### config.mk
export PLATFORM = asap7
export DESIGN_NAME = demux16_deser
export DESIGN_NICKNAME = d
export VERILOG_FILES = /design/src/rtl/demux16_deser.sv
export SDC_FILE = /design/constraint.sdc
export NUM_CORES = 1
export LEC_CHECK = 0
export BUFFER_PORTS_ARGS = -buffer_cell BUFx4_ASAP7_75t_R
export CAP_MARGIN = 20
export CORE_UTILIZATION = 30
export CORNER = BC
export DETAILED_ROUTE_END_ITERATION = 7
export GPL_TIMING_DRIVEN = 0
export PLACE_DENSITY = 0.51
export SETUP_SLACK_MARGIN = 5.0
export SLEW_MARGIN = 20
export SYNTH_ARGS = -nofsm -noshare
export SYNTH_HDL_FRONTEND = slang
export SYNTH_SLANG_ARGS = --single-unit
### constraint.sdc
# times in ps, capacitances in fF
create_clock -name clk -period 480 [get_ports clk]
set_clock_uncertainty 20 [all_clocks]
set_input_delay 96 -clock clk [delete_from_list [all_inputs] [get_ports clk]]
set_output_delay 96 -clock clk [all_outputs]
set_load 5 [all_outputs]
### src/rtl/demux16_deser.sv
// 16-bit serial-to-parallel deserializer with a one-word output holding register.
// Define DEMUX16_PARITY_EN for a 17-bit frame whose bit 16 is even parity, reported on Err.
module demux16_deser (
  input  logic        clk,
  input  logic        rst,
  input  logic        In,
  input  logic        InValid,
  output logic        InReady,
  output logic [15:0] Out,
  output logic        OutValid,
  input  logic        OutReady,
  output logic [4:0]  Cnt,
  output logic        Err
);

  typedef enum logic {StFill, StStall} state_e;

`ifdef DEMUX16_PARITY_EN
  localparam logic [4:0] LastCnt = 5'd16;
`else
  localparam logic [4:0] LastCnt = 5'd15;
`endif

  state_e      state;
  logic [15:0] sreg;
  logic [15:0] sreg_merged;
  logic        accept;
  logic        last;
  logic        take;

  assign InReady = (state == StFill);
  assign accept  = InValid && InReady;
  assign last    = accept && (Cnt == LastCnt);
  // Out can be overwritten when it is empty or being consumed this same cycle.
  assign take    = !OutValid || OutReady;

  // Word as it will look once the current bit lands; the parity bit (Cnt=16) is not stored.
  always_comb begin
    sreg_merged = sreg;
    if (!Cnt[4]) begin
      sreg_merged[Cnt[3:0]] = In;
    end
  end

`ifdef DEMUX16_PARITY_EN
  logic par_q;
  logic err_q;
  logic err_new;
  logic err_held;

  assign err_new  = ^{sreg, In};
  assign err_held = ^{sreg, par_q};
  assign Err      = err_q;
`else
  assign Err = 1'b0;
`endif

  always_ff @(posedge clk) begin
    if (rst) begin
      state    <= StFill;
      sreg     <= '0;
      Cnt      <= '0;
      Out      <= '0;
      OutValid <= 1'b0;
`ifdef DEMUX16_PARITY_EN
      par_q    <= 1'b0;
      err_q    <= 1'b0;
`endif
    end else begin
      unique case (state)
        StFill: begin
          if (accept) begin
            sreg <= sreg_merged;
            Cnt  <= last ? 5'd0 : Cnt + 5'd1;
          end
          if (last && take) begin
            Out      <= sreg_merged;
            OutValid <= 1'b1;
`ifdef DEMUX16_PARITY_EN
            err_q    <= err_new;
`endif
          end else if (last) begin
            state <= StStall;
`ifdef DEMUX16_PARITY_EN
            par_q <= In;
`endif
          end else if (OutValid && OutReady) begin
            OutValid <= 1'b0;
          end
        end
        StStall: begin
          // OutValid is always set here; a consume swaps in the held word.
          if (OutReady) begin
            Out   <= sreg;
            state <= StFill;
`ifdef DEMUX16_PARITY_EN
            err_q <= err_held;
`endif
          end
        end
        default: state <= StFill;
      endcase
    end
  end

endmodule

==> flow_summary_export.csv, run 1 <==
group,metric,value,unit
cts,clkLatencyLatePin,40,ps
power,peakVddDrop,0.00126,V
drt,ant_nets,0,
yosys,synth_seq_cells,39,
cts,clock_sinks,39,
grt,grt_pass1_vias,2006,
drt,vias_per_cell,6.14,
placement,io_buffers,26,
hold_path,min_delay_path_depth,1,
cts,cts_buffer_depth,2,
finish,post-route-util,0.364,
finish,areaGrowthSynthToFinish,17.9,%
drt,wire_per_inst,1.74,µm
die,ioPinCount,29,
yosys,syn_nets,244,
critical_path,r2r_start,"Cnt[2]$_SDFFE_PP0P_",
sta,setup_viol,0,
outcome,outcome,"completed",
die,num_rows,37,
cts,cts_tree,"done",
die,coreArea,101,µm²
sta,min_period_over_period,0.557,
sta,period_minus_slack,267,ps
finish,drive_gt1_frac,0.396,
drt,wl_m2,266,µm
grt,grt_pass1_wl,975,µm
yosys,syn_area,31.3,µm²
yosys,synth_seq_area_share,0.364,
cts,cts-resized-gates,0,
critical_path,crit_arrival,151,ps
drt,drc_errors,0,
drt,route.m4.wl,38,µm
placement,place.gp.congestion,0.538,
drt,firstDrtPassIters,2,
sta,setup_tns,0,ps
drt,wl_m3,284,µm
sta,hold_violations,0,
yosys,yosysUniqueCellTypes,24,
critical_path,critPathRequiredTime,364,ps
drt,drt_wl_total,603,µm
critical_path,worst_r2r_path_depth,7,
cts,cts_setup_buffers,0,
critical_path,cp-end-kind,"output port",
flow_run,cap_violations,0,
hold_path,min_to,"Out[5]$_SDFFE_PP0P_",
critical_path,reg2reg_slack,248,ps
power,p_per_area,6310,nW/µm²
cts,hold_buffers,0,
sta,fmax,3.74,GHz
yosys,syn_inst,239,
critical_path,start_kind,"flip-flop",
grt,overflow,0,
sta,rsz0062_at_grt,"no",
die,die-width,12.2,µm
cts,clk_pin_slew,28,ps
die,die_h,12.2,µm
power,p_leak,0.0245,µW
critical_path,crit_path_max_fanout,10,
sta,worst_pin_slew,55.3,ps
sta,relSlewSlack,0.827,
finish,antenna_cells,0,
yosys,yosysWarnings,1,
drt,drtIter0Drc,78,
sta,drv_slew,0,
cts,cts_buffers,5,
grt,grt_usage,0.0509,
finish,final_nets,277,
critical_path,r2r_end,"Out[10]$_SDFFE_PP0P_",
yosys,synth.avg_cell_area,0.131,µm²
hold_path,hp-start,"Out[5]$_SDFFE_PP0P_",
placement,place_hpwl,437,µm
critical_path,worstSetupPathType,"reg -> out",
cts,cts-root-buf,"BUFx2",
hold_path,hp-class,"reg -> reg",
die,dieArea,149,µm²
grt,grt_start_max_net_pins,13,
cts,htreeDepth,2,
drt,via_count,2131,
die,start_util,0.308,
## kinds of logic after synthesis
| family | after synthesis | share of synthesized area |
|---|---|---|
| other cells | 1 | 0.00140 |
| xor+xnor | 3 | 0.0154 |
| simple gates | 69 | 0.208 |
| buf+inv | 51 | 0.114 |
| compound gates | 76 | 0.298 |
| flops | 39 | 0.364 |
## cells in the final DEF, fill, tap and decap left out
cell type,Yosys,layout
OA211x2,23,23
OR3x1,1,1
AO32x2,1,1
NAND3x1,2,2
AND2x2,6,6
BUFx12,0,1
AND5x1,2,2
AND4x1,6,6
NAND2x1,26,26
AOI21x1,13,13
INVx1,26,26
OR2x2,1,1
BUFx4f,0,1
TIELOx1,1,1
AND3x1,22,22
AOI211x1,16,16
AO21x1,11,11
DFFHQNx1,39,39
NOR2x2,2,2
OA21x2,12,12
BUFx12f,1,1
INVx2,2,2
AND2x4,1,1
INVx3,0,1
XNOR2x2,3,3
BUFx6f,6,6
BUFx4,0,26
BUFx2,16,21
## where the power goes
part / switching (µW) / internal [µW]
Combinational: 18.7 / 11.2
Clock: 44.0 / 34.4
Sequential: 0.842 / 123
Total: 63.5 / 169
## metal layers
layer / GRT usage / share of wire
M6: 0 / 0
M3: 0.0990 / 0.47
M5: 0.0122 / 0.023
M2: 0.119 / 0.44
M4: 0.0182 / 0.063
M7: 0 / 0
## registers in the layout, summed over array words and instances (netlist names)
register / cells
Out: 16
sreg: 16
Cnt: 5
OutValid: 1
state: 1
## worst max path at each step
stage | start | endpoint | slack, ps | depth (start not counted)
after floorplan | InValid | Out[0]$_SDFFE_PP0P_ | 238 | 6
after CTS | Cnt[4]$_SDFFE_PP0P_ | Cnt[4] | 212 | 3
after global placement | InValid | Out[11]$_SDFFE_PP0P_ | 204 | 7
after global routing | Cnt[4]$_SDFFE_PP0P_ | Cnt[4] | 207 | 3
after detailed placement | InValid | Out[11]$_SDFFE_PP0P_ | 204 | 7
final | Cnt[4]$_SDFFE_PP0P_ | Cnt[4] | 213 | 3
## through the flow
step | setup WS [ps] | hold WS (ps) | cells | total power [µW] | cell area, µm²
finish | 213 | 21.2 | 347 | 233 | 36.9
CTS | 212 | 21.7 | 347 | 234 | 36.9
global placement | 204 | 20.2 | 339 | 159 | 36.1
global route | 207 | 22.8 | 347 | 239 | 36.9
detailed placement | 204 | 20.2 | 339 | 159 | 36.1
floorplan | 238 | 19.0 | 239 | 153 | 31.3
## Yosys cell counts (all sizes together)
| cell type | number | area (µm²) |
|---|---|---|
| TIELO | 1 | 0.0437 |
| OR3 | 1 | 0.0875 |
| NAND3 | 2 | 0.321 |
| INV | 28 | 1.25 |
| AND2 | 7 | 0.671 |
| AND3 | 22 | 1.92 |
| AOI211 | 16 | 2.80 |
| NOR2 | 2 | 0.292 |
| AND4 | 6 | 0.612 |
| OR2 | 1 | 0.0875 |
| AOI21 | 13 | 1.52 |
| OA211 | 23 | 2.68 |
| XNOR2 | 3 | 0.481 |
| AND5 | 2 | 0.233 |
| NAND2 | 26 | 2.27 |
| AO21 | 11 | 0.962 |
| OA21 | 12 | 1.22 |
| DFFHQN | 39 | 11.4 |
| AO32 | 1 | 0.131 |
| BUF | 23 | 2.30 |
## layout make-up
type,instances,area (µm²)
timing repair buffer,26,2.65
tie,1,0.0437
fill,524,64.5
sequential,39,11.4
inverter,28,1.25
buffer,23,2.30
clock buffer,7,0.714
clock inverter,1,0.0729
multi-input combinational,148,16.3
tap,74,2.16
## worst max-delay path, cell delays in order, from the launching register on
cell	delay, ps
DFFHQNx1	48
BUFx2	28
INVx1	12
BUFx4	23
(Power assumes the default switching activity.)
==> run 2: changes to the inputs <==
--- a/config.mk
+++ b/config.mk
@@ -5,13 +5,14 @@
 export SDC_FILE = /design/constraint.sdc
 export NUM_CORES = 1
 export LEC_CHECK = 0
+export ABC_AREA = 1
 export BUFFER_PORTS_ARGS = -buffer_cell BUFx4_ASAP7_75t_R
 export CAP_MARGIN = 20
 export CORE_UTILIZATION = 30
 export CORNER = BC
 export DETAILED_ROUTE_END_ITERATION = 7
 export GPL_TIMING_DRIVEN = 0
-export PLACE_DENSITY = 0.51
+export PLACE_DENSITY = 0.52
 export SETUP_SLACK_MARGIN = 5.0
 export SLEW_MARGIN = 20
 export SYNTH_ARGS = -nofsm -noshare
==> constraint.sdc (replaced) <==
# times in ps, capacitances in fF
create_clock -name clk -period 220 [get_ports clk]
set_clock_uncertainty 20 [all_clocks]
set_input_delay 44 -clock clk [delete_from_list [all_inputs] [get_ports clk]]
set_output_delay 44 -clock clk [all_outputs]
set_load 5 [all_outputs]
==> run 2 against run 1 <==
Flip-flop and latch count unchanged. Critical path depth is 6 higher. Worst hold slack lost 11 ps. Non-clock buffer count increased by 7. Clock power rose to 2.5 times the previous value. First-iteration DRC count shrank 79%. Synthesized area is 31% higher.
==> flow_summary_export.csv, run 2 <==
group,metric,value,unit
placement,place_hpwl,621,µm
critical_path,crit_arrival,224,ps
yosys,syn_area,40.9,µm²
critical_path,cp-end-kind,"flip-flop",
sta,drv_slew,0,
yosys,synth.avg_cell_area,0.116,µm²
drt,drt_wl_total,817,µm
critical_path,crit_path_max_fanout,10,
drt,wire_per_inst,1.70,µm
sta,setup_viol,0,
drt,ant_nets,0,
yosys,synth_commonest_cells,"NOR2x1, NAND2x1, INVx1",
flow_run,cap_violations,0,
placement,io_buffers,25,
outcome,outcome,"completed",
cts,clk_pin_slew,19,ps
drt,via_count,2749,
yosys,synth_compound_area_frac,0.192,
finish,final_nets,400,
finish,top_regs,"Out x16, sreg x16, Cnt x5",
drt,vias_per_cell,5.73,
finish,drive_gt1_frac,0.230,
hold_path,hp-class,"in -> reg",
critical_path,worstSetupPathType,"reg -> reg",
power,p_leak,0.0323,µW
die,die-width,13.7,µm
finish,mostFrequentLayoutCells,"NOR2x1, NAND2x1, INVx1",
cts,cts_tree,"done",
cts,cts_buffer_depth,2,
grt,grt_usage,0.0559,
sta,min_period_over_period,0.945,
grt,grt_pass1_wl,1280,µm
grt,overflow,0,
yosys,yosysWarnings,1,
die,ioPinCount,29,
sta,rsz0062_at_grt,"yes",
drt,drtIter0Drc,16,
cts,htreeDepth,2,
sta,setup_slack,12.0,ps
drt,firstDrtPassIters,2,
yosys,syn_nets,358,
die,start_util,0.311,
placement,place.gp.congestion,0.529,
cts,cts_buffers,5,
critical_path,crit_buf_inv,4,
yosys,synthFlopType,"DFFHQNx1",
sta,relSlewSlack,0.766,
cts,clock_sinks,39,
critical_path,slowest_stage,"DFFHQNx2",
critical_path,critPathMaxStageDelay,51,ps
yosys,async_flop_share,0,
critical_path,critPathRequiredTime,236,ps
die,dieArea,187,µm²
yosys,synth_largest_area_cell,"DFFHQNx1",
drt,drc_errors,0,
finish,areaGrowthSynthToFinish,17.3,%
yosys,synth_most_common_cell,"NOR2x1",
yosys,synth_comb_area_leader,"simple AND/OR/NAND/NOR gates",
grt,grt_start_max_net_pins,13,
yosys,synthTopCellsByArea,"DFFHQNx1, NOR2x1, NAND2x1",
power,p_total,577,µW
yosys,yosysUniqueCellTypes,21,
sta,hold_violations,0,
sta,hold_slack,9.95,ps
power,peakVddDrop,0.00356,V
sta,period_minus_slack,208,ps
critical_path,path_cells,"BUFx3 > NOR2x1 > INVx1 > OAI21x1 > BUFx3 > BUFx12f > NAND3x1 > NOR2x1 > NOR2x2",
die,die_h,13.7,µm
finish,layout_commonest_cell,"NOR2x1",
placement,dp_slack,-17.2,ps
grt,grt_pass1_vias,2551,
power,p_per_area,12000,nW/µm²
finish,antenna_cells,0,
critical_path,crit_family,"buffers and inverters",
critical_path,start_kind,"flip-flop",
cts,cts-root-buf,"BUFx4",
yosys,synth_top_area_frac,0.278,
yosys,synthSimpleGateAreaFrac,0.426,
die,coreArea,132,µm²
yosys,synth_seq_area_share,0.278,
die,num_rows,42,
yosys,yosys.area_share.adder,0,
cts,clkLatencyLatePin,43,ps
sta,setup_tns,0,ps
yosys,synth-xor-area-share,0,
sta,worst_pin_slew,74.9,ps
yosys,syn_inst,353,
yosys,synth_seq_cells,39,
sta,fmax,4.81,GHz
finish,fill_cells,699,
run 2: cell types whose count changed after synthesis, sizes merged, moves of 16 or more:
cell / before / now
NAND2: 26 / 61
AOI211: 16 / 0
NAND3: 2 / 20
INV: 28 / 47
OA211: 23 / 0
OAI21: 0 / 33
NOR2: 2 / 72
run 2: layer usage:
metal  global-route usage  wire length [µm]  vias to the layer above
M7                      0                 0                        -
M5                 0.0123                14                        0
M4                 0.0161                53                       11
M3                  0.102               361                       90
M6                      0                 0                        0
M2                  0.143               388                     1465
M1                      -                 -                     1183
run 2: cell type report:
type                    instances  area [µm²]  area share
clock buffers                   7       0.860      0.0179
well taps                      84        2.45      0.0510
clock inverters                 1      0.0729     0.00152
flip-flops and latches         39        11.4       0.238
inverters                      47        2.17      0.0453
tie cells                       1      0.0437    0.000911
repair buffers                 35        3.43      0.0714
multi-input cells             245        25.4       0.529
plain buffers                  21        2.17      0.0453
run 2: worst paths after layout:
path | start | to | slack (ps) | cells past startpoint
worst max-delay path | state$_SDFF_PP0_ | Out[0]$_SDFFE_PP0P_ | 12 | 9
worst min-delay path | OutReady | state$_SDFF_PP0_ | 10 | 4
worst max register to register | state$_SDFF_PP0_ | Out[0]$_SDFFE_PP0P_ | 12 | 9
worst min register to register | sreg[14]$_SDFFE_PP0P_ | sreg[14]$_SDFFE_PP0P_ | 28 | 2
run 2: cell families after synthesis:
logic type             Yosys count
and+or+nand+nor                173
AOI/OAI and AO/OA               72
DFF                             39
other                            1
buffers and inverters           68
run 2: power breakdown:
part	internal (µW)	switching, µW	total, µW
Clock	98.4	97.3	196
Sequential	276	4.60	280
Combinational	37.2	63.6	101
Total	411	165	577
run 2: tightest hold or removal path: stages:
cell	delay [ps]
BUFx4	16
INVx1	9
AOI22x1	9
NOR2x1	6
run 2: timing repair:
| action | CTS | global route |
|---|---|---|
| hold buffers | 0 | 0 |
| setup endpoints to repair | 9 | 12 |
| pin swaps | 2 | 3 |
| resized for setup | 2 | 1 |
| setup buffers | 2 | 8 |
run 2: per-stage QoR:
| step | cells | cell area [µm²] | utilization |
|---|---|---|---|
| after floorplan | 353 | 41.0 | - |
| after global placement | 462 | 46.0 | 0.350 |
| after detailed placement | 462 | 46.0 | 0.350 |
| after CTS | 472 | 47.2 | 0.358 |
| after global routing | 480 | 48.0 | 0.365 |
| final | 480 | 48.0 | 0.365 |
==> run 3: changes to the inputs <==
--- a/config.mk
+++ b/config.mk
@@ -5,9 +5,10 @@
 export SDC_FILE = /design/constraint.sdc
 export NUM_CORES = 1
 export LEC_CHECK = 0
-export ABC_AREA = 1
+export ABC_AREA = 0
 export BUFFER_PORTS_ARGS = -buffer_cell BUFx4_ASAP7_75t_R
 export CAP_MARGIN = 20
+export CORE_ASPECT_RATIO = 0.8
 export CORE_UTILIZATION = 30
 export CORNER = BC
 export DETAILED_ROUTE_END_ITERATION = 7
==> run 3 against run 2 <==
The flow now finishes with violations (negative hold slack). Sequential share of layout area up 6.3 points. Non-clock buffer count up 4. Worst hold slack worse by 10 ps. Wire length shrank 22%. Utilization rose by 1.1 points. Sequential power decreased by 3%. Clock power hardly changed. Die area is 20% lower. Final cell count is 27% lower. Combinational power shrank 34%. First-iteration DRC count grew to 5.3 times the previous value. Count of clock-buffer cells in the layout stayed put. Largest power group unchanged.
==> flow_summary_export.csv, run 3 (same netlist as run 1, synthesis figures left out) <==
group,metric,value,unit
outcome,violations,"negative hold slack",
critical_path,critPathRequiredTime,230,ps
drt,firstDrtPassIters,4,
power,swShare,0.262,
power,p_comb_frac,0.125,
grt,grt_pass1_vias,1964,
cts,cts_buffer_depth,2,
sta,hold_slack,-0.0742,ps
cts,cts-root-buf,"BUFx4",
drt,drt_wl_total,640,µm
drt,drtIter0Drc,85,
critical_path,r2r_end,"Out[9]$_SDFFE_PP0P_",
critical_path,worstSetupPathType,"reg -> reg",
die,dieArea,149,µm²
die,die-width,13.4,µm
power,sequentialPowerShare,0.510,
critical_path,worst_r2r_path_depth,6,
power,p_per_area,14000,nW/µm²
finish,antenna_cells,0,
power,peakVddDrop,0.00295,V
finish,final_cells,350,
finish,final_nets,288,
die,die_h,11.1,µm
placement,dp_slack,-6.26,ps
sta,min_period_over_period,0.943,
critical_path,crit_buf_inv,3,
placement,place.gp.congestion,0.528,
sta,period_minus_slack,208,ps
drt,ant_nets,0,
sta,drv_slew,0,
critical_path,start_kind,"flip-flop",
power,p_switching,140,µW
finish,layout_commonest_cell,"DFFHQNx1",
placement,dp_cells,331,
drt,wire_per_inst,1.83,µm
cts,clkLatencyLatePin,42,ps
drt,vias_per_cell,6.45,
critical_path,critPathMaxStageDelay,45,ps
sta,worst_pin_slew,49.2,ps
outcome,outcome,"finished with violations",
placement,place_hpwl,443,µm
critical_path,reg2reg_slack,12,ps
sta,hold_violations,1,
cts,clk_pin_slew,19,ps
placement,io_buffers,26,
grt,overflow,0,
finish,areaGrowthSynthToFinish,21.4,%
critical_path,crit_arrival,217,ps
critical_path,crit_family,"compound AO/OA/AOI/OAI gates",
cts,htreeDepth,2,
die,ioPinCount,29,
cts,clock_sinks,39,
die,num_rows,33,
critical_path,startpoint,"state$_SDFF_PP0_",
drt,drc_errors,0,
sta,setup_slack,12.5,ps
sta,rsz0062_at_grt,"no",
hold_path,hp-start,"rst",
power,p_leak,0.0265,µW
cts,cts_buffers,5,
critical_path,slowest_stage,"DFFHQNx2",
cts,hold_buffers,0,
finish,top_regs,"Out x16, sreg x16, Cnt x5",
critical_path,r2r_start,"state$_SDFF_PP0_",
finish,final_area,38.0,µm²
power,p_int,393,µW
cts,cts_tree,"done",
critical_path,cp-end-kind,"flip-flop",
sta,setup_tns,0,ps
die,coreArea,101,µm²
finish,mostFrequentLayoutCells,"DFFHQNx1, BUFx4, NAND2x1",
sta,setup_viol,0,
power,power.share.clock,0.366,
grt,grt_usage,0.0526,
sta,fmax,4.82,GHz
flow_run,cap_violations,0,
hold_path,min_delay_path_depth,2,
finish,drive_gt1_frac,0.433,
placement,dpl-instance-area,35.9,µm²
drt,via_count,2257,
hold_path,min_to,"Out[5]$_SDFFE_PP0P_",
critical_path,path_common_cell,"BUFx3",
grt,grt_pass1_wl,985,µm
grt,grt_start_max_net_pins,13,
sta,relSlewSlack,0.846,
critical_path,path_cells,"BUFx3 > INVx1 > AO32x2 > BUFx3 > OA211x2 > AOI211x1",
die,start_util,0.310,
hold_path,hp-class,"in -> reg",
critical_path,crit_path_max_fanout,10,
==> run 3: changes by cell type in the layout (fill, tap and decap cells not counted), moves of 10 or more <==
cell | before | now
NAND3x1 | 20 | 2
AOI211x1 | 0 | 16
INVx1 | 43 | 25
NOR2x1 | 60 | 0
NAND2x1 | 58 | 26
OA211x2 | 0 | 23
OAI21x1 | 33 | 0
NOR2x2 | 12 | 2
==> run 3: stage by stage <==
step                 util  total power [µW]  hold slack (ps)
global route        0.376               547          -0.0247
detailed placement  0.355               348             20.3
CTS                 0.375               535            0.625
finish              0.376               533          -0.0742
floorplan               -               335             19.0
global placement    0.355               347             20.1
==> run 3: cell type report <==
type / instances / area [µm²]
Buffer: 22 / 2.17
Clock buffer: 7 / 0.860
Clock inverter: 1 / 0.0729
Fill cell: 512 / 63.1
Inverter: 28 / 1.27
Multi-Input combinational cell: 148 / 16.4
Sequential cell: 39 / 11.4
Tap cell: 66 / 1.92
Tie cell: 1 / 0.0437
Timing Repair Buffer: 38 / 3.82
==> run 3: how the worst max path moves through the flow <==
| stage | to | slack (ps) | depth (start not counted) |
|---|---|---|---|
| 2_1_floorplan | sreg[10]$_SDFFE_PP0P_ | 5 | 7 |
| 3_3_place_gp | Out[11]$_SDFFE_PP0P_ | -6 | 7 |
| 3_5_place_dp | Out[13]$_SDFFE_PP0P_ | -6 | 7 |
| 4_1_cts | Out[2]$_SDFFE_PP0P_ | 6 | 6 |
| 5_1_grt | Cnt[4] | 7 | 3 |
| 6_report | Out[9]$_SDFFE_PP0P_ | 12 | 6 |
==> run 3: routing by layer <==
layer | vias up | wire (µm) | GRT usage
M1 | 911 | - | -
M2 | 1238 | 306 | 0.132
M3 | 87 | 278 | 0.0940
M4 | 21 | 40 | 0.0201
M5 | 0 | 15 | 0.0103
M6 | 0 | 0 | 0
M7 | - | 0 | 0
==> run 3: repair_timing <==
action	in CTS	in global routing
gates resized for setup	3	4
pin swaps	2	8
setup buffers	10	1
gates cloned	1	0
setup endpoints to repair	16	16
==> run 3: power by group through the flow <==
stage | clock network [µW] | logic, µW | registers (µW)
finish | 195 | 66.4 | 272
global route | 206 | 69.3 | 271
CTS | 197 | 66.5 | 272
detailed placement | 0 | 65.6 | 282
global placement | 0 | 65.4 | 282
floorplan | 0 | 53.0 | 282
